The PDK used here is ASAP7 with modified .lib files: the timing, capacitance and power values were changed, while the .lef, .gds and wire RC files are unchanged. All results below are for the modified .lib, and differ from what the original PDK gives.

[config.mk]
export PLATFORM = asap7
export DESIGN_NAME = button_debounce
export DESIGN_NICKNAME = d
export VERILOG_FILES = /design/src/rtl/button_debounce_pkg.sv /design/src/rtl/button_debounce.sv
export SDC_FILE = /design/constraint.sdc
export NUM_CORES = 1
export LEC_CHECK = 0
export ABC_AREA = 1
export BC_NLDM_LIB_FILES = /design/modified/asap7sc7p5t_AO_RVT_FF_nldm_211120.lib /design/modified/asap7sc7p5t_INVBUF_RVT_FF_nldm_220122.lib /design/modified/asap7sc7p5t_OA_RVT_FF_nldm_211120.lib /design/modified/asap7sc7p5t_SIMPLE_RVT_FF_nldm_211120.lib /design/modified/asap7sc7p5t_SEQ_RVT_FF_nldm_220123.lib
export BUFFER_PORTS_ARGS = -buffer_cell BUFx2_ASAP7_75t_R
export CORE_ASPECT_RATIO = 0.9
export CORE_MARGIN = 2
export CORE_UTILIZATION = 40
export CORNER = BC
export DETAILED_ROUTE_END_ITERATION = 7
export GPL_TIMING_DRIVEN = 1
export PLACE_DENSITY = 0.56
export SKIP_LAST_GASP = 1
export SLEW_MARGIN = 20
export SYNTH_ARGS = -nofsm -noshare
export SYNTH_HDL_FRONTEND = slang
export SYNTH_SLANG_ARGS = --single-unit
[constraint.sdc]
# times in ps, capacitances in fF
create_clock -name clk -period 260 [get_ports clk]
set_input_delay 13 -clock clk [delete_from_list [all_inputs] [get_ports clk]]
set_output_delay 13 -clock clk [all_outputs]
set_load 3 [all_outputs]
[src/rtl/button_debounce_pkg.sv]
// Shared button timing constants and FSM state encoding, also used by the
// game FSMs for pulse timing.
package button_debounce_pkg;

  typedef enum logic [1:0] {
    RELEASED    = 2'd0,
    PRESS_CHK   = 2'd1,
    PRESSED     = 2'd2,
    RELEASE_CHK = 2'd3
  } state_t;

  // Defaults for a 50 MHz system clock.
  localparam int DEF_DEBOUNCE_CYCLES = 500000;
  localparam int DEF_LONG_CYCLES     = 50000000;
  localparam int DEF_REPEAT_CYCLES   = 12500000;

  function automatic int max_int(input int a, input int b);
    return (a > b) ? a : b;
  endfunction

endpackage

[src/rtl/button_debounce.sv]
// Debounces one synchronized button level and turns it into a clean level
// plus one-cycle press, release, long-press and auto-repeat pulses.
module button_debounce
  import button_debounce_pkg::*;
#(
  parameter int DEBOUNCE_CYCLES = DEF_DEBOUNCE_CYCLES,
  parameter int LONG_CYCLES     = DEF_LONG_CYCLES,
  parameter int REPEAT_CYCLES   = DEF_REPEAT_CYCLES
) (
  input  logic clk,
  input  logic rst,
  input  logic btn_in,
  output logic btn_level,
  output logic press_pulse,
  output logic release_pulse,
  output logic long_pulse,
  output logic repeat_pulse
);

  localparam int DW = $clog2(DEBOUNCE_CYCLES + 1);
  localparam int HW = $clog2(max_int(LONG_CYCLES, REPEAT_CYCLES) + 1);
  localparam logic [DW-1:0] DEB_LAST  = DW'(DEBOUNCE_CYCLES - 1);
  localparam logic [HW-1:0] LONG_V    = HW'(LONG_CYCLES);
  localparam logic [HW-1:0] REPEAT_V  = HW'(REPEAT_CYCLES);
  localparam bit            REPEAT_EN = (REPEAT_CYCLES != 0);

  state_t        state, state_n;
  logic [DW-1:0] deb_cnt, deb_cnt_n;
  logic [HW-1:0] hold_cnt, hold_cnt_n;
  logic          long_done, long_done_n;
  logic          level_n, press_n, release_n, long_n, repeat_n;

  logic [HW-1:0] hold_inc;
  logic [HW-1:0] hold_adv;
  logic          long_fire, repeat_fire;

  // One held cycle of the hold counter: fire long/repeat when the running
  // interval completes, otherwise count; it parks once repeat is disabled.
  always_comb begin
    hold_inc    = hold_cnt + HW'(1);
    hold_adv    = hold_cnt;
    long_fire   = 1'b0;
    repeat_fire = 1'b0;
    if (!long_done) begin
      if (hold_inc == LONG_V) begin
        long_fire = 1'b1;
        hold_adv  = '0;
      end else begin
        hold_adv  = hold_inc;
      end
    end else if (REPEAT_EN) begin
      if (hold_inc == REPEAT_V) begin
        repeat_fire = 1'b1;
        hold_adv    = '0;
      end else begin
        hold_adv    = hold_inc;
      end
    end
  end

  always_comb begin
    state_n     = state;
    deb_cnt_n   = deb_cnt;
    hold_cnt_n  = hold_cnt;
    long_done_n = long_done;
    level_n     = btn_level;
    press_n     = 1'b0;
    release_n   = 1'b0;
    long_n      = 1'b0;
    repeat_n    = 1'b0;
    unique case (state)
      RELEASED: begin
        if (btn_in) begin
          state_n   = PRESS_CHK;
          deb_cnt_n = '0;
        end
      end
      PRESS_CHK: begin
        if (!btn_in) begin
          state_n = RELEASED;
        end else if (deb_cnt == DEB_LAST) begin
          state_n     = PRESSED;
          level_n     = 1'b1;
          press_n     = 1'b1;
          hold_cnt_n  = '0;
          long_done_n = 1'b0;
        end else begin
          deb_cnt_n = deb_cnt + DW'(1);
        end
      end
      PRESSED: begin
        if (!btn_in) begin
          state_n   = RELEASE_CHK;
          deb_cnt_n = '0;
        end else begin
          hold_cnt_n = hold_adv;
          long_n     = long_fire;
          repeat_n   = repeat_fire;
          if (long_fire) long_done_n = 1'b1;
        end
      end
      RELEASE_CHK: begin
        // Returning to PRESSED counts as a held cycle but never pulses; an
        // interval that would complete here completes on the next edge.
        if (btn_in) begin
          state_n = PRESSED;
          if (!long_fire && !repeat_fire) hold_cnt_n = hold_adv;
        end else if (deb_cnt == DEB_LAST) begin
          state_n   = RELEASED;
          level_n   = 1'b0;
          release_n = 1'b1;
        end else begin
          deb_cnt_n = deb_cnt + DW'(1);
        end
      end
      default: state_n = RELEASED;
    endcase
  end

  always_ff @(posedge clk) begin
    if (rst) begin
      state         <= RELEASED;
      deb_cnt       <= '0;
      hold_cnt      <= '0;
      long_done     <= 1'b0;
      btn_level     <= 1'b0;
      press_pulse   <= 1'b0;
      release_pulse <= 1'b0;
      long_pulse    <= 1'b0;
      repeat_pulse  <= 1'b0;
    end else begin
      state         <= state_n;
      deb_cnt       <= deb_cnt_n;
      hold_cnt      <= hold_cnt_n;
      long_done     <= long_done_n;
      btn_level     <= level_n;
      press_pulse   <= press_n;
      release_pulse <= release_n;
      long_pulse    <= long_n;
      repeat_pulse  <= repeat_n;
    end
  end

endmodule

[asap7_excerpts/config.mk]
# Some lines of asap7/config.mk
# The design's config.mk overrides what is set with ?=.
export DONT_USE_CELLS          = *x1p*_ASAP7* *xp*_ASAP7*
export DONT_USE_CELLS          += SDF* ICG*
export MIN_ROUTING_LAYER       ?= M2
export MIN_CLK_ROUTING_LAYER   ?= M4
export MAX_ROUTING_LAYER       ?= M7
[asap7_excerpts/tech.lef]
# Some lines of asap7/lef/asap7_tech_1x_201209.lef
LAYER M2
  TYPE ROUTING ;
  DIRECTION HORIZONTAL ;
  WIDTH 0.018 ;
  PITCH 0.045 0.036 ;
END M2
LAYER M3
  TYPE ROUTING ;
  DIRECTION VERTICAL ;
  PITCH 0.036 ;
  WIDTH 0.018 ;
END M3
LAYER M4
  TYPE ROUTING ;
  DIRECTION HORIZONTAL ;
  PITCH 0.048 ;
  WIDTH 0.024 ;
END M4
LAYER M5
  TYPE ROUTING ;
  DIRECTION VERTICAL ;
  PITCH 0.048 ;
  WIDTH 0.024 ;
END M5
LAYER M6
  TYPE ROUTING ;
  DIRECTION HORIZONTAL ;
  PITCH 0.064 ;
  WIDTH 0.032 ;
END M6
LAYER M7
  TYPE ROUTING ;
  DIRECTION VERTICAL ;
  PITCH 0.064 ;
  WIDTH 0.032 ;
  TYPE ROUTING ;
  DIRECTION VERTICAL ;
END M7
# Some lines of asap7/lef/asap7sc7p5t_28_R_1x_220121a.lef
SITE asap7sc7p5t
  CLASS CORE ;
  SIZE 0.054 BY 0.270 ;
END asap7sc7p5t
[asap7_excerpts/setRC.tcl]
# Some lines of asap7/setRC.tcl
# kohm/um and fF/um, for estimates until the routed wires are extracted.
set_layer_rc -layer M2 -resistance 4.62311E-02 -capacitance 1.84542E-01
set_layer_rc -layer M3 -resistance 3.63251E-02 -capacitance 1.53955E-01
set_layer_rc -layer M4 -resistance 2.03083E-02 -capacitance 1.89434E-01
set_layer_rc -layer M5 -resistance 1.93005E-02 -capacitance 1.71593E-01
set_layer_rc -layer M6 -resistance 1.18619E-02 -capacitance 1.76146E-01
set_layer_rc -layer M7 -resistance 1.25311E-02 -capacitance 1.47030E-01
set_wire_rc -signal -resistance 3.23151E-02 -capacitance 1.73323E-01
set_wire_rc -clock -resistance 5.13971E-02 -capacitance 1.44549E-01
[asap7_excerpts/modified/cells.lib]
/* modified .lib (not the original values) */
/* An excerpt, not the whole library; the values are the modified ones that the flow read. It holds,
   for a selection of cell families, the type with the most total area after synthesis of the first
   run. It also covers part of the worst setup path after synthesis of the first run. Delay tables
   are given for some arcs of that path, cut to the rows and columns near its slews and loads.
   Further tables are examples, with their first few index points only. All files have the units and
   conditions of the first. Other cells, attributes and tables are omitted. */
/* /design/modified/asap7sc7p5t_AO_RVT_FF_nldm_211120.lib (modified) */
library (asap7sc7p5t_AO_RVT_FF_nldm_211120) {
  delay_model : table_lookup;
  capacitive_load_unit (1,ff);
  leakage_power_unit : "1pW";
  time_unit : "1ps";
  voltage_unit : "1V";
  nom_voltage : 0.77;
  lu_table_template (delay_template_7x7_x1) {
    variable_1 : input_net_transition;
    variable_2 : total_output_net_capacitance;
  }
  power_lut_template (power_template_7x7_x1) {
    variable_1 : input_transition_time;
    variable_2 : total_output_net_capacitance;
  }
  cell (AO31x2_ASAP7_75t_R) {
    area : 0.23328;
    pin (Y) {
      direction : output;
      function : "(A1 * A2 * A3) + (B)";
      timing () {
        related_pin : "A3";
        timing_sense : positive_unate;
        timing_type : combinational;
        cell_fall (delay_template_7x7_x1) {
          index_1 ("5, 10, 20");
          index_2 ("1.44, 2.88");
          values ( \
            "9.12096, 10.4869", \
            "9.86553, 11.2263", \
            "11.2098, 12.5769" \
          );
        }
      }
    }
    pin (A1) {
      direction : input;
      capacitance : 1.78072;
    }
    pin (A2) {
      direction : input;
      capacitance : 1.66704;
    }
    pin (A3) {
      direction : input;
      capacitance : 1.65254;
    }
    pin (B) {
      direction : input;
      capacitance : 1.4342;
    }
  }
  cell (AOI21x1_ASAP7_75t_R) {
    area : 0.11664;
    leakage_power () {
      value : 52.5152;
    }
    pin (Y) {
      direction : output;
      function : "(!A1 * !B) + (!A2 * !B)";
      internal_power () {
        related_pin : "B";
        when : "(!A1 * !A2)";
        rise_power (power_template_7x7_x1) {
          index_1 ("5, 10, 20");
          index_2 ("0.36, 0.72, 1.44");
          values ( \
            "0.522928, 0.530627, 0.538629", \
            "0.514128, 0.518399, 0.525934", \
            "0.520962, 0.52249, 0.525232" \
          );
        }
      }
    }
    pin (A1) {
      direction : input;
      capacitance : 1.7853;
    }
    pin (A2) {
      direction : input;
      capacitance : 1.56927;
    }
    pin (B) {
      direction : input;
      capacitance : 1.78793;
    }
  }
}
/* /design/modified/asap7sc7p5t_INVBUF_RVT_FF_nldm_220122.lib (modified) */
library (asap7sc7p5t_INVBUF_RVT_FF_nldm_211120) {
  lu_table_template (delay_template_7x7_x1) {
    variable_1 : input_net_transition;
    variable_2 : total_output_net_capacitance;
  }
  cell (BUFx6f_ASAP7_75t_R) {
    area : 0.1458;
    leakage_power () {
      value : 237.446;
    }
    pin (Y) {
      direction : output;
      function : "A";
      timing () {
        related_pin : "A";
        timing_sense : positive_unate;
        timing_type : combinational;
        cell_fall (delay_template_7x7_x1) {
          index_1 ("5, 10");
          index_2 ("5.76, 11.52");
          values ( \
            "8.90631, 10.7426", \
            "10.0393, 11.8892" \
          );
        }
      }
    }
    pin (A) {
      direction : input;
      capacitance : 1.53313;
    }
  }
  cell (INVx1_ASAP7_75t_R) {
    area : 0.04374;
    leakage_power () {
      value : 21.5267;
    }
    pin (Y) {
      direction : output;
      function : "!A";
      timing () {
        related_pin : "A";
        timing_sense : negative_unate;
        timing_type : combinational;
        cell_fall (delay_template_7x7_x1) {
          index_1 ("10, 20, 40, 80");
          index_2 ("0.72, 1.44, 2.88, 5.76, 11.52");
          values ( \
            "3.84178, 5.15886, 7.39031, 11.6835, 20.3162", \
            "4.83691, 6.60413, 9.33329, 13.812, 22.383", \
            "6.07816, 8.46086, 12.1513, 17.7124, 26.5895", \
            "7.54397, 10.7412, 15.6137, 23.1575, 34.4727" \
          );
        }
      }
    }
    pin (A) {
      direction : input;
      capacitance : 0.957202;
    }
  }
}
/* /design/modified/asap7sc7p5t_OA_RVT_FF_nldm_211120.lib (modified) */
library (asap7sc7p5t_OA_RVT_FF_nldm_211120) {
  lu_table_template (delay_template_7x7_x1) {
    variable_1 : input_net_transition;
    variable_2 : total_output_net_capacitance;
  }
  cell (OA21x2_ASAP7_75t_R) {
    area : 0.10206;
    leakage_power () {
      value : 100.634;
    }
    pin (Y) {
      direction : output;
      function : "(A1 * B) + (A2 * B)";
      timing () {
        related_pin : "A1";
        timing_sense : positive_unate;
        timing_type : combinational;
        cell_rise (delay_template_7x7_x1) {
          index_1 ("5, 10, 20");
          index_2 ("1.44, 2.88");
          values ( \
            "17.9893, 20.9", \
            "19.6702, 22.5816", \
            "22.893, 25.7744" \
          );
        }
      }
    }
    pin (A1) {
      direction : input;
      capacitance : 0.698743;
    }
    pin (A2) {
      direction : input;
      capacitance : 0.732794;
    }
    pin (B) {
      direction : input;
      capacitance : 0.719043;
    }
  }
}
/* /design/modified/asap7sc7p5t_SIMPLE_RVT_FF_nldm_211120.lib (modified) */
library (asap7sc7p5t_SIMPLE_RVT_FF_nldm_250407) {
  lu_table_template (delay_template_7x7) {
    variable_1 : input_net_transition;
    variable_2 : total_output_net_capacitance;
  }
  power_lut_template (power_template_7x7) {
    variable_1 : input_transition_time;
    variable_2 : total_output_net_capacitance;
  }
  cell (AND3x1_ASAP7_75t_R) {
    area : 0.08748;
    cell_leakage_power : 34.8204;
    leakage_power () {
      value : 34.8204;
    }
    pin (Y) {
      direction : output;
      function : "(A * B * C)";
      timing () {
        related_pin : "A";
        timing_sense : positive_unate;
        timing_type : combinational;
        cell_rise (delay_template_7x7) {
          index_1 ("5, 10, 20");
          index_2 ("0.72, 1.44, 2.88");
          values ( \
            "15.7137, 18.2676, 22.6285", \
            "16.9664, 19.5061, 23.8603", \
            "19.4497, 22.0027, 26.3705" \
          );
        }
      }
    }
    pin (A) {
      direction : input;
      capacitance : 0.966917;
    }
    pin (B) {
      direction : input;
      capacitance : 0.906422;
    }
    pin (C) {
      direction : input;
      capacitance : 0.955217;
    }
  }
  cell (NAND2x1_ASAP7_75t_R) {
    area : 0.08748;
    cell_leakage_power : 47.4648;
    leakage_power () {
      value : 47.4648;
    }
    pin (Y) {
      direction : output;
      function : "(!A) + (!B)";
      internal_power () {
        related_pin : "B";
        rise_power (power_template_7x7) {
          index_1 ("5, 10, 20");
          index_2 ("0.72, 1.44");
          values ( \
            "0.269352, 0.294488", \
            "0.245665, 0.267473", \
            "0.237291, 0.250337" \
          );
        }
      }
    }
    pin (A) {
      direction : input;
      capacitance : 1.18688;
    }
    pin (B) {
      direction : input;
      capacitance : 1.1886;
    }
  }
  cell (NAND3x1_ASAP7_75t_R) {
    area : 0.16038;
    pin (Y) {
      direction : output;
      function : "(!A) + (!B) + (!C)";
      timing () {
        related_pin : "B";
        timing_sense : negative_unate;
        timing_type : combinational;
        cell_rise (delay_template_7x7) {
          index_1 ("5, 10, 20");
          index_2 ("1.44, 2.88, 5.76");
          values ( \
            "10.8769, 14.6566, 22.0628", \
            "12.3798, 16.1996, 23.6581", \
            "15.5564, 19.4058, 26.8939" \
          );
        }
      }
    }
    pin (A) {
      direction : input;
      capacitance : 1.56275;
    }
    pin (B) {
      direction : input;
      capacitance : 1.52016;
    }
    pin (C) {
      direction : input;
      capacitance : 1.46675;
    }
  }
  cell (NOR2x1_ASAP7_75t_R) {
    area : 0.08748;
    cell_leakage_power : 44.9554;
    leakage_power () {
      value : 44.9554;
    }
    pin (Y) {
      direction : output;
      function : "(!A * !B)";
    }
    pin (A) {
      direction : input;
      capacitance : 1.3618;
    }
    pin (B) {
      direction : input;
      capacitance : 1.38024;
    }
  }
  cell (NOR2x2_ASAP7_75t_R) {
    area : 0.1458;
    pin (Y) {
      direction : output;
      function : "(!A * !B)";
      timing () {
        related_pin : "B";
        timing_sense : negative_unate;
        timing_type : combinational;
        cell_rise (delay_template_7x7) {
          index_1 ("5, 10");
          index_2 ("1.44, 2.88");
          values ( \
            "5.90746, 7.82742", \
            "7.25594, 9.29212" \
          );
        }
      }
    }
    pin (A) {
      direction : input;
      capacitance : 2.63539;
    }
    pin (B) {
      direction : input;
      capacitance : 2.78322;
    }
  }
  cell (OR4x1_ASAP7_75t_R) {
    area : 0.10206;
    cell_leakage_power : 36.1938;
    leakage_power () {
      value : 36.1938;
    }
    pin (Y) {
      direction : output;
      function : "(A) + (B) + (C) + (D)";
      timing () {
        related_pin : "A";
        timing_sense : positive_unate;
        timing_type : combinational;
        cell_rise (delay_template_7x7) {
          index_1 ("5, 10, 20");
          index_2 ("0.72, 1.44");
          values ( \
            "7.14906, 8.62515", \
            "8.17054, 9.6484", \
            "9.57861, 11.0859" \
          );
        }
      }
    }
    pin (A) {
      direction : input;
      capacitance : 0.998534;
    }
    pin (B) {
      direction : input;
      capacitance : 0.93274;
    }
    pin (C) {
      direction : input;
      capacitance : 0.930748;
    }
    pin (D) {
      direction : input;
      capacitance : 0.958273;
    }
  }
  cell (XNOR2x1_ASAP7_75t_R) {
    area : 0.17496;
    cell_leakage_power : 92.9036;
    leakage_power () {
      value : 92.9036;
    }
    pin (Y) {
      direction : output;
      function : "(A * B) + (!A * !B)";
      timing () {
        related_pin : "A";
        timing_sense : non_unate;
        timing_type : combinational;
        cell_rise (delay_template_7x7) {
          index_1 ("5, 10");
          index_2 ("0.72, 1.44, 2.88");
          values ( \
            "7.04273, 8.92457, 12.5408", \
            "8.53247, 10.3788, 13.9921" \
          );
        }
      }
    }
    pin (A) {
      direction : input;
      capacitance : 1.84934;
    }
    pin (B) {
      direction : input;
      capacitance : 1.86916;
    }
  }
}
/* /design/modified/asap7sc7p5t_SEQ_RVT_FF_nldm_220123.lib (modified) */
library (asap7sc7p5t_SEQ_RVT_FF_nldm_220123) {
  lu_table_template (delay_template_7x7) {
    variable_1 : input_net_transition;
    variable_2 : total_output_net_capacitance;
  }
  power_lut_template (passive_power_template_7x1) {
    variable_1 : input_transition_time;
  }
  cell (DFFHQNx1_ASAP7_75t_R) {
    area : 0.2916;
    leakage_power () {
      value : 137.135;
    }
    pin (QN) {
      direction : output;
      function : "IQN";
      timing () {
        related_pin : "CLK";
        timing_sense : non_unate;
        timing_type : rising_edge;
        cell_rise (delay_template_7x7) {
          index_1 ("5, 10");
          index_2 ("5.76, 11.52");
          values ( \
            "36.6711, 48.0015", \
            "37.7786, 49.1183" \
          );
        }
      }
    }
    pin (CLK) {
      direction : input;
      capacitance : 0.809115;
      internal_power () {
        when : "(!D * !QN)";
        fall_power (passive_power_template_7x1) {
          index_1 ("5, 10");
          values ( \
            "0.948919, 0.94126" \
          );
        }
      }
    }
    pin (D) {
      direction : input;
      capacitance : 0.963092;
    }
    ff (IQN,IQNN) {
      clocked_on : "CLK";
      next_state : "!D";
    }
  }
}
The following results are with the modified .lib, not the original.
======== Word-level counts from Yosys, hierarchy flattened ========
Index checks and enable logic that the tools add are counted.
W data, S select, Z words.
word-level totals
  RAM bits ................................ 0
  ROM bits ................................ 0
  bits in registers ....................... 53
  logic and storage cells ................. 84
  bits of input ports ..................... 3
  output and inout port bits .............. 5
  memories ................................ 0
  latch bits .............................. 0
operators by class
  add/sub/neg operators ................... 2
  shift-type cells ........................ 0
  divide/modulo/power cells ............... 0
  $lt $le $gt $ge ......................... 0
  muxes and demuxes ....................... 36
  multiply operators ...................... 0
  bitwise operators ....................... 4
  reductions and logical operators ........ 15
  equality and inequality tests ........... 18
operators with widths
  operator                 count
  $mux W26                 8
  $mux W19                 5
  $pmux W26 S3             1
  $pmux W19 S4             1
  $add A26 B1 Y26 const B  1
  $eq A26 B24 Y1 const B   1
  $eq A26 B26 Y1 const B   1
  $ne A2 B2 Y1 const B     10
  $add A19 B1 Y19 const B  1
  $eq A19 B19 Y1 const B   1
  $mux W1                  12
  $mux W2                  6
  $reduce_and A5 Y1        2
  $reduce_or A3 Y1         3
  $pmux W2 S4              1
  $reduce_and A4 Y1        2
  $ne A3 B3 Y1 const B     2
  $reduce_and A6 Y1        1
  $eq A2 B2 Y1 const B     2
  $not A1 Y1               4
  $pmux W1 S2              2
  $reduce_bool A2 Y1       2
  $reduce_bool A3 Y1       1
  $eq A2 B1 Y1 const B     1
  other kinds (3)          4

======== Longest topological paths before layout ========
Gate-level depths: netlist of the first run.
  word-level depth ........................ 9
  gate-level depth with buffers ........... 16
  gate-level depth less buffers ........... 13

======== Least setup slack after synthesis of the first run ========
OpenSTA, ideal clock, no wires.
  path kind ............................... reg2reg
  start point ............................. register hold_cnt[16]
  end point ............................... register hold_cnt[0]
  buffers on the path ..................... 2
  slack ................................... 32.6 ps
  cell stages (with the launch flop) ...... 16
  setup time .............................. 10.8 ps
  data arrival time ....................... 216.6 ps
  cell sequence ........................... DFFHQNx1 NOR2x1 NAND2x1 INVx1 NAND2x1 INVx1 AO31x2 NAND2x1 NOR2x1 NAND3x1 AOI21x1 AO21x1 BUFx6f BUFx6f AO21x2 NOR2x2
between the ends
  word-level cells in the longest chain between the ends .. 8
ends and longest elaborated chain
  item                                                     RTL line                                      text
  from (decl)                                              button_debounce.sv:29                         logic [HW-1:0] hold_cnt, hold_cnt_n;
  from (signal assigned)                                   button_debounce.sv:134                        hold_cnt <= hold_cnt_n;
  $add A26 B1 Y26 (*)                                      button_debounce.sv:40                         hold_inc = hold_cnt + HW'(1);
  $eq A26 B26 Y1 / $eq A26 B24 Y1 (equally long branches)  button_debounce.sv:45, button_debounce.sv:52
  $mux W1 (on tied branches)                               button_debounce.sv:45, button_debounce.sv:52
  $mux W1                                                  button_debounce.sv:44                         if (!long_done) begin
  $logic_not A1 Y1                                         button_debounce.sv:107                        if (!long_fire && !repeat_fire) hold_cnt_n = hold_adv;
  $logic_and A1 B1 Y1                                      button_debounce.sv:107
  $ne A2 B2 Y1 (no line)                                   --
  $reduce_and A6 Y1 (no line)                              --
Every way passes the cells marked *; elsewhere a longest branch is shown, timed or not. The select of a mux whose other input is x is not followed.
A chain may end at the register's enable or synchronous reset.

======== Worst setup path after layout of the first run ========
  start point ............................. register hold_cnt[8]
  end point ............................... register hold_cnt[0]
The elaborated chain is that of the path after synthesis.

======== Cells and area after synthesis of the first run, for the excerpt's cell types ========
instances and area
  library cell      count  area (um^2)
  DFFHQNx1          53     15.455
  AOI21x1           38     4.432
  NAND2x1           49     4.287
  NOR2x1            49     4.287
  NOR2x2            26     3.791
  INVx1             74     3.237
  OR4x1             26     2.654
  AO31x2            11     2.566
  BUFx6f            8      1.166
  AND3x1            12     1.050
  NAND3x1           5      0.802
  OA21x2            7      0.714
  XNOR2x1           1      0.175
  other types (21)  153    17.015
  total             512    61.630

======== Cell delays on the worst setup path before layout of the first run ========
OpenSTA, ideal clock, no wires.
start of the path
  path kind ............................... reg2reg
  launch clock arrival .................... 0.0 ps
arc by arc
  library cell  arc        transitions   slew at the input (ps)  fanout  output load (fF)  cell delay (ps)
  DFFHQNx1      CLK to QN  rise to rise  0.0                     4       6.26              36.5
  NOR2x1        B to Y     rise to fall  31.8                    3       3.30              18.8
  NAND2x1       B to Y     fall to rise  23.8                    2       2.27              15.7
  INVx1         A to Y     rise to fall  19.3                    1       1.19              5.9
  NAND2x1       B to Y     fall to rise  7.0                     3       2.80              12.2
  INVx1         A to Y     rise to fall  22.1                    3       4.34              12.0
  AO31x2        A3 to Y    fall to fall  16.4                    2       2.62              11.8
  NAND2x1       B to Y     fall to rise  6.0                     2       2.34              10.6
  NOR2x1        B to Y     rise to fall  18.6                    1       1.47              10.9
  NAND3x1       B to Y     fall to rise  12.0                    3       4.71              21.6
  AOI21x1       A2 to Y    rise to fall  36.9                    2       2.41              8.8
  AO21x1        A1 to Y    fall to fall  11.9                    1       1.53              11.4
  BUFx6f        A to Y     fall to fall  7.1                     5       10.26             10.8
  BUFx6f        A to Y     fall to fall  8.1                     10      10.63             11.2
  AO21x2        A1 to Y    fall to fall  8.3                     1       2.78              12.6
  NOR2x2        B to Y     fall to rise  7.0                     1       0.96              5.8
at the end point
  data arrival time ....................... 216.6 ps
  required time ........................... 249.2 ps
  slack ................................... 32.6 ps

The following results are with the modified .lib, not the original.
==> results of run 1 <==
-- cell families (layout without fill, tap and decap cells) --
group           after synthesis  in the layout  share of synthesized area
buf+inv                     105            111                      0.106
xor+xnor                      1              1                    0.00284
compound gates              134            134                      0.270
flops                        53             53                      0.251
simple gates                219            219                      0.370
-- critical path: cells and delay by family, from the launching register on --
family / cells / cell delay [ps]
AOI/OAI and AO/OA: 2 / 21
buffers and inverters: 2 / 20
DFF: 1 / 45
and+or+nand+nor: 9 / 148
-- final cells by class --
class / count / share of cell area
tap: 86 / 0.0389
multi-input combinational: 354 / 0.614
inverter: 78 / 0.0545
sequential: 53 / 0.240
clock inverter: 2 / 0.00384
timing repair buffer: 25 / 0.0341
clock buffer: 6 / 0.0147
-- per-layer routing --
| metal | GRT usage | vias up | routed length [um] |
|---|---|---|---|
| M1 | - | 1709 | - |
| M2 | 0.136 | 2339 | 532 |
| M3 | 0.112 | 163 | 595 |
| M4 | 0.0110 | 20 | 66 |
| M5 | 0.0128 | 0 | 20 |
| M6 | 0 | 0 | 0 |
| M7 | 0 | - | 0 |
-- cells in the mapped netlist, drive strengths merged --
library cell	count
AND2	4
AND3	12
AO21	55
AO211	2
AO31	11
AOI21	38
AOI211	17
BUF	27
DFFHQN	53
INV	78
NAND2	65
NAND3	5
NOR2	75
NOR3	2
OA21	7
OA211	2
OAI21	2
OR2	12
OR3	9
OR4	28
OR5	7
XNOR2	1
-- power by group through the flow --
stage	Clock [mW]	Sequential, mW	Combinational (mW)
after floorplan	0	0.417	0.0287
after global placement	0	0.417	0.0335
after detailed placement	0	0.417	0.0336
after CTS	0.289	0.400	0.0337
after global routing	0.296	0.400	0.0350
final	0.284	0.400	0.0338
-- metrics by stage --
step	area, um^2	util	power [mW]
5_1_grt	64.5	0.427	0.731
2_1_floorplan	61.6	-	0.446
6_report	64.5	0.427	0.718
3_3_place_gp	63.3	0.419	0.450
4_1_cts	64.5	0.427	0.722
3_5_place_dp	63.3	0.419	0.450
-- sequential cells by signal, indices dropped and copies added (netlist names) --
register / cells
btn_level: 1
deb_cnt: 19
hold_cnt: 26
long_done: 1
long_pulse: 1
press_pulse: 1
release_pulse: 1
repeat_pulse: 1
state: 2
-- worst min-delay path by stage --
stage / startpoint / end
2_1_floorplan: hold_cnt[24]$_SDFFE_PP0P_ / hold_cnt[24]$_SDFFE_PP0P_
3_3_place_gp: deb_cnt[11]$_SDFFE_PP0P_ / deb_cnt[11]$_SDFFE_PP0P_
3_5_place_dp: deb_cnt[11]$_SDFFE_PP0P_ / deb_cnt[11]$_SDFFE_PP0P_
4_1_cts: btn_in / state[1]$_SDFFE_PP0P_
5_1_grt: btn_in / state[1]$_SDFFE_PP0P_
6_report: btn_in / state[1]$_SDFFE_PP0P_
==> impl_metrics.prom, run 1 <==
# TYPE chip_impl_metric gauge
chip_impl_info{name="grt_setup_unrepaired",value="no"} 1
chip_impl_metric{name="grt_max_degree",unit=""} 32
chip_impl_metric{name="pre_cts_slack",unit="ps"} 13.3
chip_impl_metric{name="core",unit="um^2"} 151
chip_impl_metric{name="clk-insertion-delay-late",unit="ps"} 37
chip_impl_metric{name="critical_path.max_fanout",unit=""} 21
chip_impl_metric{name="io_buffer_count",unit=""} 7
chip_impl_metric{name="setup_tns",unit="ps"} 0
chip_impl_metric{name="gr-usage-all-layers",unit=""} 0.0562
chip_impl_metric{name="p_per_area",unit="nW/um^2"} 11100
chip_impl_metric{name="io-pin-count",unit=""} 8
chip_impl_metric{name="num_vias",unit=""} 4231
chip_impl_metric{name="finalClockSkew",unit="ps"} 6.68
chip_impl_metric{name="floorplan.initialDensity",unit=""} 0.408
chip_impl_metric{name="timing.critical_path.arrival",unit="ps"} 290
chip_impl_metric{name="wl",unit="mm"} 1.21
chip_impl_metric{name="timing.reg2reg.worst_path_depth",unit=""} 13
chip_impl_metric{name="avgRoutedWirePerCell",unit="um"} 2.01
chip_impl_metric{name="cts.htree.levels",unit=""} 2
chip_impl_metric{name="intPower",unit="mW"} 0.530
chip_impl_metric{name="avg_inst_size_synth",unit="um^2"} 0.120
chip_impl_metric{name="finalMaxSlewViolations",unit=""} 0
chip_impl_metric{name="holdWs",unit="ps"} 6.41
chip_impl_info{name="ys_top_cells_by_area",value="DFFHQNx1 25%, AOI21x1 7.2%, NAND2x1 7.0%, NOR2x1 7.0%, NOR2x2 6.2%"} 1
chip_impl_metric{name="grt_pass1_vias",unit=""} 3931
chip_impl_info{name="cts.root.buffer_cell",value="BUFx4"} 1
chip_impl_metric{name="timing.final.crit_period",unit="ps"} 256
chip_impl_metric{name="synth_to_final_area_change",unit="%"} 4.64
chip_impl_metric{name="cts_buffers",unit=""} 5
chip_impl_info{name="timing.rr.start",value="hold_cnt[8]$_SDFFE_PP0P_"} 1
chip_impl_metric{name="area.sequential",unit="um^2"} 15.5
chip_impl_metric{name="final-instance-count-excl-fill",unit=""} 604
chip_impl_metric{name="drc_errors_left",unit=""} 0
chip_impl_metric{name="unique_masters_post_synth",unit=""} 34
chip_impl_metric{name="hpwl",unit="um"} 956
chip_impl_info{name="critical_path.cell_chain",value="NOR2x2 > NAND2x2 > OR3x2 > INVx4 > NAND2x2 > NAND2x1 > NOR2x1 > NAND3x1 > AOI21x1 > AO21x1 > BUFx6f > NOR2x1 > NOR2x2"} 1
chip_impl_metric{name="post_syn_instances",unit=""} 512
chip_impl_info{name="status",value="finished clean"} 1
chip_impl_info{name="worst_setup_path_end_kind",value="flop"} 1
chip_impl_metric{name="ir_worst_vdd",unit="V"} 0.00418
chip_impl_metric{name="synth_seq_cells",unit=""} 53
chip_impl_metric{name="p_comb_frac",unit=""} 0.047
chip_impl_metric{name="post_cts_resize_count",unit=""} 0
chip_impl_info{name="worstReg2RegEnd",value="hold_cnt[0]$_SDFFE_PP0P_"} 1
chip_impl_metric{name="final_antenna_net_count",unit=""} 0
chip_impl_metric{name="drt-initial-drc-count",unit=""} 86
chip_impl_metric{name="clock_tree.buffer_depth",unit=""} 2
chip_impl_metric{name="critical_path_data_required_time",unit="ps"} 294
chip_impl_metric{name="fmax",unit="MHz"} 3910
chip_impl_metric{name="power_leakage",unit="nW"} 28.8
chip_impl_metric{name="filler_cell_count",unit=""} 774
chip_impl_metric{name="diodes",unit=""} 0
chip_impl_info{name="cp-startpoint",value="hold_cnt[8]$_SDFFE_PP0P_"} 1
chip_impl_metric{name="cts-hold-fix-buffers",unit=""} 0
chip_impl_info{name="synth_largest_area_cell",value="DFFHQNx1"} 1
chip_impl_info{name="final_common_cell",value="INVx1"} 1
chip_impl_metric{name="ys.warnings.count",unit=""} 1
chip_impl_metric{name="cell_area_after_synthesis",unit="um^2"} 61.6
chip_impl_metric{name="max_cap_violations",unit=""} 0
chip_impl_metric{name="total_switching_power",unit="mW"} 0.188
chip_impl_metric{name="worst_path_largest_cell_delay",unit="ps"} 45
chip_impl_metric{name="die_x_extent",unit="um"} 17.1
chip_impl_metric{name="tightestPinTransition",unit="ps"} 78.9
chip_impl_info{name="hold_wc_path_type",value="input port to flop"} 1
chip_impl_metric{name="final_layout_size_suffix_gt1_frac",unit=""} 0.263
chip_impl_metric{name="die_outline_area",unit="um^2"} 270
chip_impl_metric{name="detailedRoute.firstPassIterationCount",unit=""} 4
chip_impl_metric{name="reg2reg_slack",unit="ps"} 4
chip_impl_metric{name="die_h",unit="um"} 15.8
chip_impl_metric{name="cts.sink_count",unit=""} 53
chip_impl_metric{name="min_path_cells",unit=""} 2
chip_impl_info{name="crit_path_start_kind",value="flop"} 1
chip_impl_metric{name="sw_frac_of_total",unit=""} 0.261
chip_impl_metric{name="min_period_over_period",unit=""} 0.983
chip_impl_metric{name="global_route_wire_length_before_repair",unit="mm"} 1.96
chip_impl_metric{name="via_per_inst",unit=""} 7.00
chip_impl_metric{name="area_taken_by_multi_input_logic_gates",unit="um^2"} 39.6
chip_impl_metric{name="clock_power_share",unit=""} 0.395
chip_impl_metric{name="gpl.final_weighted_congestion",unit=""} 0.592
chip_impl_metric{name="rows",unit=""} 43
chip_impl_metric{name="grt_remaining_overflow",unit=""} 0
chip_impl_metric{name="setup-violations-final",unit=""} 0
chip_impl_metric{name="net_count_after_synthesis",unit=""} 515
chip_impl_info{name="final_cell_mix",value="74 x INVx1, 53 x DFFHQNx1, 49 x NOR2x1, 49 x NAND2x1, 41 x AO21x1"} 1
chip_impl_metric{name="fin_ws",unit="ps"} 4.46
chip_impl_info{name="criticalPathCategory",value="flop to flop"} 1
chip_impl_metric{name="synth_sequential_area_ratio",unit=""} 0.251
chip_impl_info{name="cpMaxStageDelayCell",value="DFFHQNx1"} 1
chip_impl_metric{name="post_cts.repair.setup_buffers",unit=""} 0
chip_impl_metric{name="seqPwrFrac",unit=""} 0.558
chip_impl_metric{name="dp_cells",unit=""} 596
chip_impl_metric{name="finalNetCount",unit=""} 520
chip_impl_info{name="endpoint",value="hold_cnt[0]$_SDFFE_PP0P_"} 1
chip_impl_info{name="cts_tree",value="done"} 1
chip_impl_metric{name="path_clk_slew",unit="ps"} 22
chip_impl_metric{name="slew-limit-headroom",unit=""} 0.754
chip_impl_metric{name="final_hold_viol_count",unit=""} 0
chip_impl_metric{name="synth.top_cell.area_share",unit=""} 0.251
(Power assumes the default switching activity.)
==> inputs of run 2 (changes only) <==
CAP_MARGIN = 25   (was not set)
CORE_MARGIN = not set   (was 2)
The following results are with the modified .lib, not the original.
==> impl_metrics.prom, run 2 (same netlist as run 1, synthesis figures left out) <==
# TYPE chip_impl_metric gauge
chip_impl_metric{name="diodes",unit=""} 0
chip_impl_metric{name="core",unit="um^2"} 151
chip_impl_metric{name="clk-insertion-delay-late",unit="ps"} 36
chip_impl_metric{name="final_layout_size_suffix_gt1_frac",unit=""} 0.271
chip_impl_info{name="final_common_cell",value="INVx1"} 1
chip_impl_metric{name="largest_reg_flops",unit=""} 26
chip_impl_metric{name="m4RoutedLength",unit="um"} 69
chip_impl_metric{name="timing.critical_path.arrival",unit="ps"} 281
chip_impl_info{name="crit_path_start_kind",value="flop"} 1
chip_impl_metric{name="fmax",unit="MHz"} 3950
chip_impl_metric{name="num_vias",unit=""} 4245
chip_impl_metric{name="gpl.final_weighted_congestion",unit=""} 0.592
chip_impl_metric{name="drt-initial-drc-count",unit=""} 59
chip_impl_metric{name="m3_length",unit="um"} 575
chip_impl_info{name="grt_setup_unrepaired",value="no"} 1
chip_impl_info{name="status",value="finished clean"} 1
chip_impl_info{name="worst_setup_path_end_kind",value="flop"} 1
chip_impl_metric{name="p_per_area",unit="nW/um^2"} 10500
chip_impl_metric{name="setup_tns",unit="ps"} 0
chip_impl_info{name="top_layer_used",value="M5"} 1
chip_impl_metric{name="max_cap_violations",unit=""} 0
chip_impl_metric{name="power_leakage",unit="nW"} 28.9
chip_impl_metric{name="timing.final.crit_period",unit="ps"} 253
chip_impl_metric{name="min_period_over_period",unit=""} 0.974
chip_impl_metric{name="grt_pass1_vias",unit=""} 3959
chip_impl_metric{name="die_x_extent",unit="um"} 15.1
chip_impl_metric{name="cts_buffers",unit=""} 5
chip_impl_metric{name="die_h",unit="um"} 13.8
chip_impl_metric{name="total_switching_power",unit="mW"} 0.176
chip_impl_metric{name="synth_to_final_area_change",unit="%"} 4.64
chip_impl_metric{name="ir_worst_vdd",unit="V"} 0.00319
chip_impl_metric{name="p_comb_frac",unit=""} 0.050
chip_impl_metric{name="rows",unit=""} 43
chip_impl_info{name="layout_top_registers",value="hold_cnt x26, deb_cnt x19, state x2"} 1
chip_impl_metric{name="io_buffer_count",unit=""} 7
chip_impl_metric{name="gr-usage-all-layers",unit=""} 0.0742
chip_impl_metric{name="cts-hold-fix-buffers",unit=""} 0
chip_impl_metric{name="post_cts_resize_count",unit=""} 0
chip_impl_info{name="final_cell_mix",value="74 x INVx1, 52 x DFFHQNx1, 49 x NAND2x1, 48 x NOR2x1, 41 x AO21x1"} 1
chip_impl_metric{name="global_route_wire_length_before_repair",unit="mm"} 1.99
chip_impl_metric{name="seqPwrFrac",unit=""} 0.593
chip_impl_metric{name="io-pin-count",unit=""} 8
chip_impl_metric{name="drc_errors_left",unit=""} 0
chip_impl_info{name="cts.root.buffer_cell",value="BUFx4"} 1
chip_impl_metric{name="setup-violations-final",unit=""} 0
chip_impl_metric{name="die_outline_area",unit="um^2"} 208
chip_impl_metric{name="critical_path.max_fanout",unit=""} 10
chip_impl_metric{name="final_hold_viol_count",unit=""} 0
chip_impl_metric{name="slew-limit-headroom",unit=""} 0.730
chip_impl_info{name="criticalPathCategory",value="flop to flop"} 1
chip_impl_metric{name="cts.htree.levels",unit=""} 2
chip_impl_metric{name="intPower",unit="mW"} 0.499
chip_impl_metric{name="final_antenna_net_count",unit=""} 0
chip_impl_metric{name="post_cts.repair.setup_buffers",unit=""} 0
chip_impl_metric{name="critical_path_data_required_time",unit="ps"} 288
chip_impl_metric{name="hpwl",unit="um"} 956
chip_impl_metric{name="detailedRoute.firstPassIterationCount",unit=""} 4
chip_impl_metric{name="sw_frac_of_total",unit=""} 0.261
chip_impl_metric{name="avgRoutedWirePerCell",unit="um"} 2.01
chip_impl_metric{name="clock_power_share",unit=""} 0.357
chip_impl_metric{name="wl",unit="mm"} 1.22
chip_impl_metric{name="tightestPinTransition",unit="ps"} 86.4
chip_impl_info{name="registers.top_by_ff_count",value="hold_cnt"} 1
chip_impl_metric{name="cts.sink_count",unit=""} 53
chip_impl_metric{name="grt_remaining_overflow",unit=""} 0
chip_impl_metric{name="holdWs",unit="ps"} 6.23
chip_impl_info{name="cts_tree",value="done"} 1
chip_impl_metric{name="path_clk_slew",unit="ps"} 25
chip_impl_info{name="hold_wc_path_type",value="input port to flop"} 1
chip_impl_metric{name="floorplan.initialDensity",unit=""} 0.408
chip_impl_metric{name="via_per_inst",unit=""} 6.99
chip_impl_metric{name="finalMaxSlewViolations",unit=""} 0
chip_impl_metric{name="finalClockSkew",unit="ps"} 5.81
chip_impl_metric{name="finalNetCount",unit=""} 523
chip_impl_metric{name="clock_tree.buffer_depth",unit=""} 2
chip_impl_metric{name="detail_route.wirelength.m2",unit="um"} 559
chip_impl_metric{name="grt_max_degree",unit=""} 32
==> run 2: cell count changes in the layout (fill, tap and decap cells not counted), sizes merged <==
cell / delta
BUF: +3
==> run 2: worst paths after layout <==
check | depth (start not counted) | endpoint | startpoint | slack, ps
setup / recovery | 13 | hold_cnt[19]$_SDFFE_PP0P_ | hold_cnt[2]$_SDFFE_PP0P_ | 7
hold / removal | 3 | hold_cnt[14]$_SDFFE_PP0P_ | rst | 6
setup reg to reg | 13 | hold_cnt[19]$_SDFFE_PP0P_ | hold_cnt[2]$_SDFFE_PP0P_ | 7
hold reg to reg | 1 | deb_cnt[11]$_SDFFE_PP0P_ | deb_cnt[11]$_SDFFE_PP0P_ | 30
==> run 2: layer usage <==
| metal | vias up | global-route usage |
|---|---|---|
| M1 | 1716 | - |
| M2 | 2357 | 0.191 |
| M3 | 159 | 0.138 |
| M4 | 13 | 0.0160 |
| M5 | 0 | 0.0155 |
| M6 | 0 | 0 |
| M7 | - | 0 |
==> run 2: area by class of cell <==
| cell class | instances | area [um^2] |
|---|---|---|
| clock buffer | 6 | 0.744 |
| multi-input combinational | 354 | 39.7 |
| tap | 86 | 2.51 |
| inverter | 78 | 3.51 |
| clock inverter | 2 | 0.175 |
| timing repair buffer | 28 | 2.41 |
| fill | 778 | 86.6 |
| sequential | 53 | 15.5 |
==> run 2: critical path, cell delays in order, from the launching register on <==
cell and delay [ps]:
DFFHQNx1 43, OR3x1 27, INVx2 13, NAND2x2 20, NOR2x2 17, INVx1 8
AO211x2 13, NOR2x1 9, NAND3x1 17, AOI21x1 7, BUFx3 17, NOR2x2 26
AOI21x1 10, NOR2x2 8
==> run 2: metrics by stage <==
step / setup WS (ps) / instance area, um^2 / utilization / total power [mW] / instances
6_report: 6.72 / 64.5 / 0.427 / 0.675 / 607
5_1_grt: 0.198 / 64.5 / 0.427 / 0.690 / 607
4_1_cts: 7.66 / 64.4 / 0.426 / 0.681 / 607
3_5_place_dp: 7.20 / 63.5 / 0.420 / 0.450 / 599
3_3_place_gp: 9.51 / 63.5 / 0.420 / 0.451 / 599
2_1_floorplan: 32.6 / 61.6 / - / 0.446 / 512
==> run 2: power groups by stage <==
stage               clock (mW)  combinational, mW  sequential [mW]
CTS                      0.246             0.0338            0.400
detailed placement           0             0.0337            0.417
finish                   0.241             0.0339            0.400
global placement             0             0.0337            0.417
floorplan                    0             0.0287            0.417
global route             0.254             0.0352            0.400
==> inputs of run 3 (changes only) <==
BUFFER_PORTS_ARGS = -buffer_cell BUFx4_ASAP7_75t_R   (was -buffer_cell BUFx2_ASAP7_75t_R)
CTS_CLUSTER_DIAMETER = 50   (was not set)
The following results are with the modified .lib, not the original.
==> impl_metrics.prom, run 3 (same netlist as run 1, synthesis figures left out) <==
# TYPE chip_impl_metric gauge
chip_impl_info{name="final_cell_mix",value="74 x INVx1, 53 x DFFHQNx1, 49 x NAND2x1, 48 x NOR2x1, 41 x AO21x1"} 1
chip_impl_metric{name="die_outline_area",unit="um^2"} 208
chip_impl_metric{name="min_period_over_period",unit=""} 0.959
chip_impl_metric{name="finalClockSkew",unit="ps"} 4.83
chip_impl_metric{name="critical_path.max_fanout",unit=""} 10
chip_impl_metric{name="ir_worst_vdd",unit="V"} 0.00520
chip_impl_metric{name="avgRoutedWirePerCell",unit="um"} 1.98
chip_impl_metric{name="die_x_extent",unit="um"} 15.1
chip_impl_metric{name="detailedRoute.firstPassIterationCount",unit=""} 3
chip_impl_metric{name="drc_errors_left",unit=""} 0
chip_impl_info{name="criticalPathCategory",value="flop to flop"} 1
chip_impl_metric{name="p_per_area",unit="nW/um^2"} 10500
chip_impl_metric{name="drt-initial-drc-count",unit=""} 42
chip_impl_info{name="status",value="finished clean"} 1
chip_impl_info{name="critical_path.cell_chain",value="NOR2x1 > NAND2x2 > OR4x2 > INVx3 > AOI21x1 > NAND2x2 > NOR2x2 > NAND2x2 > AOI21x1 > BUFx3 > NOR2x2 > AOI21x1 > NOR2x2"} 1
chip_impl_metric{name="cts.htree.levels",unit=""} 2
chip_impl_info{name="registers.top_by_ff_count",value="hold_cnt"} 1
chip_impl_metric{name="floorplan.initialDensity",unit=""} 0.408
chip_impl_info{name="cpMaxStageDelayCell",value="DFFHQNx1"} 1
chip_impl_metric{name="final_antenna_net_count",unit=""} 0
chip_impl_metric{name="setup-violations-final",unit=""} 0
chip_impl_metric{name="grt_pass1_vias",unit=""} 3844
chip_impl_metric{name="placed_area",unit="um^2"} 63.5
chip_impl_metric{name="gr-usage-all-layers",unit=""} 0.0720
chip_impl_info{name="final_common_cell",value="INVx1"} 1
chip_impl_metric{name="layout_cell_area_excl_fill",unit="um^2"} 64.7
chip_impl_metric{name="finalMaxSlewViolations",unit=""} 0
chip_impl_metric{name="grt_max_degree",unit=""} 33
chip_impl_metric{name="core",unit="um^2"} 151
chip_impl_metric{name="final_hold_viol_count",unit=""} 0
chip_impl_metric{name="timing.final.crit_period",unit="ps"} 249
chip_impl_metric{name="die_h",unit="um"} 13.8
chip_impl_metric{name="global_route_wire_length_before_repair",unit="mm"} 1.94
chip_impl_info{name="grt_setup_unrepaired",value="no"} 1
chip_impl_metric{name="cts.sink_count",unit=""} 53
chip_impl_metric{name="final_layout_size_suffix_gt1_frac",unit=""} 0.266
chip_impl_metric{name="slew-limit-headroom",unit=""} 0.786
chip_impl_metric{name="max_cap_violations",unit=""} 0
chip_impl_metric{name="post_cts.repair.setup_buffers",unit=""} 0
chip_impl_metric{name="via_per_inst",unit=""} 6.86
chip_impl_metric{name="tightestPinTransition",unit="ps"} 68.5
chip_impl_metric{name="wl",unit="mm"} 1.20
chip_impl_metric{name="path_clk_slew",unit="ps"} 21
chip_impl_metric{name="cts_buffers",unit=""} 5
chip_impl_info{name="worst_setup_path_end_kind",value="flop"} 1
chip_impl_info{name="cts.root.buffer_cell",value="BUFx4"} 1
chip_impl_info{name="cts_tree",value="done"} 1
chip_impl_metric{name="io_buffer_count",unit=""} 7
chip_impl_metric{name="timing.critical_path.arrival",unit="ps"} 277
chip_impl_metric{name="fmax",unit="MHz"} 4010
chip_impl_metric{name="num_vias",unit=""} 4151
chip_impl_info{name="crit_path_start_kind",value="flop"} 1
chip_impl_metric{name="gpl.final_weighted_congestion",unit=""} 0.593
chip_impl_metric{name="clk-insertion-delay-late",unit="ps"} 35
chip_impl_metric{name="clock_tree.buffer_depth",unit=""} 2
chip_impl_metric{name="diodes",unit=""} 0
chip_impl_info{name="hold_wc_path_type",value="input port to flop"} 1
chip_impl_metric{name="finalNetCount",unit=""} 521
chip_impl_metric{name="synth_to_final_area_change",unit="%"} 5.06
chip_impl_metric{name="io-pin-count",unit=""} 8
chip_impl_metric{name="cts-hold-fix-buffers",unit=""} 0
chip_impl_metric{name="largest_reg_flops",unit=""} 26
chip_impl_metric{name="rows",unit=""} 43
chip_impl_metric{name="filler_cell_count",unit=""} 792
chip_impl_metric{name="setup_tns",unit="ps"} 0
chip_impl_metric{name="critical_path_data_required_time",unit="ps"} 288
chip_impl_metric{name="power_leakage",unit="nW"} 28.9
chip_impl_metric{name="worst_path_largest_cell_delay",unit="ps"} 40
chip_impl_metric{name="grt_remaining_overflow",unit=""} 0
chip_impl_info{name="layout_top_registers",value="hold_cnt x26, deb_cnt x19, state x2"} 1
chip_impl_metric{name="hpwl",unit="um"} 939
==> run 3: cell count changes in the layout (fill, tap and decap cells not counted) <==
cell | before | now
BUFx3 | 20 | 18
DFFHQNx1 | 52 | 53
CKINVDCx5p33 | 0 | 1
BUFx2 | 7 | 0
BUFx4 | 5 | 12
INVx3 | 2 | 1
DFFHQNx2 | 1 | 0
==> run 3: area by class of cell <==
type,count,area [um^2],share of cell area
multi-input combinational,354,39.7,0.613
inverter,78,3.51,0.0543
tap,86,2.51,0.0387
timing repair buffer,26,2.43,0.0376
sequential,53,15.5,0.239
clock buffer,6,0.744,0.0115
clock inverter,2,0.423,0.00653
==> run 3: path summary, 6_finish.rpt <==
path / to / slack [ps] / start / cells past startpoint
max: hold_cnt[23]$_SDFFE_PP0P_ / 11 / hold_cnt[0]$_SDFFE_PP0P_ / 13
min: deb_cnt[0]$_SDFFE_PP0P_ / 2 / rst / 2
max reg2reg: hold_cnt[23]$_SDFFE_PP0P_ / 11 / hold_cnt[0]$_SDFFE_PP0P_ / 13
min reg2reg: deb_cnt[11]$_SDFFE_PP0P_ / 30 / deb_cnt[11]$_SDFFE_PP0P_ / 1
==> run 3: metrics by stage <==
| step | power [mW] | cells | hold slack [ps] | worst slack, ps | util |
|---|---|---|---|---|---|
| detailed placement | 0.450 | 597 | 29.7 | 10.6 | 0.420 |
| CTS | 0.687 | 605 | 2.62 | 11.7 | 0.428 |
| global route | 0.697 | 605 | 2.69 | 2.70 | 0.429 |
| finish | 0.683 | 605 | 2.49 | 10.6 | 0.429 |
| floorplan | 0.446 | 512 | 28.2 | 32.6 | - |
| global placement | 0.450 | 597 | 29.5 | 13.0 | 0.420 |
==> run 3: routing by layer <==
layer  share of wire  wire, um  vias up  track usage
M6                 0         0        0            0
M2              0.47       558     2273        0.189
M4             0.058        69       14       0.0162
M3              0.46       555      152        0.132
M7                 0         0        -            0
M1                 -         -     1712            -
M5             0.013        15        0       0.0134
==> run 3: repair_timing <==
| item | 4_1_cts | 5_1_grt |
|---|---|---|
| hold endpoints to repair | 0 | 0 |
| gates resized for setup | 0 | 1 |
| endpoints found under the setup margin | 0 | 1 |
==> run 3: critical path, delay by kind of cell, from the launching register on <==
kind	cells	cell delay [ps]
AOI/OAI and AO/OA	3	28
buffers and inverters	2	26
DFF	1	40
and+or+nand+nor	8	138
==> run 3: report_power, final <==
part	switching [mW]	total (mW)	internal [mW]	leakage, nW
logic	0.0221	0.0336	0.0115	20.3
clock network	0.158	0.249	0.0907	0.670
registers	0.00199	0.400	0.398	7.95
total	0.182	0.683	0.501	28.9
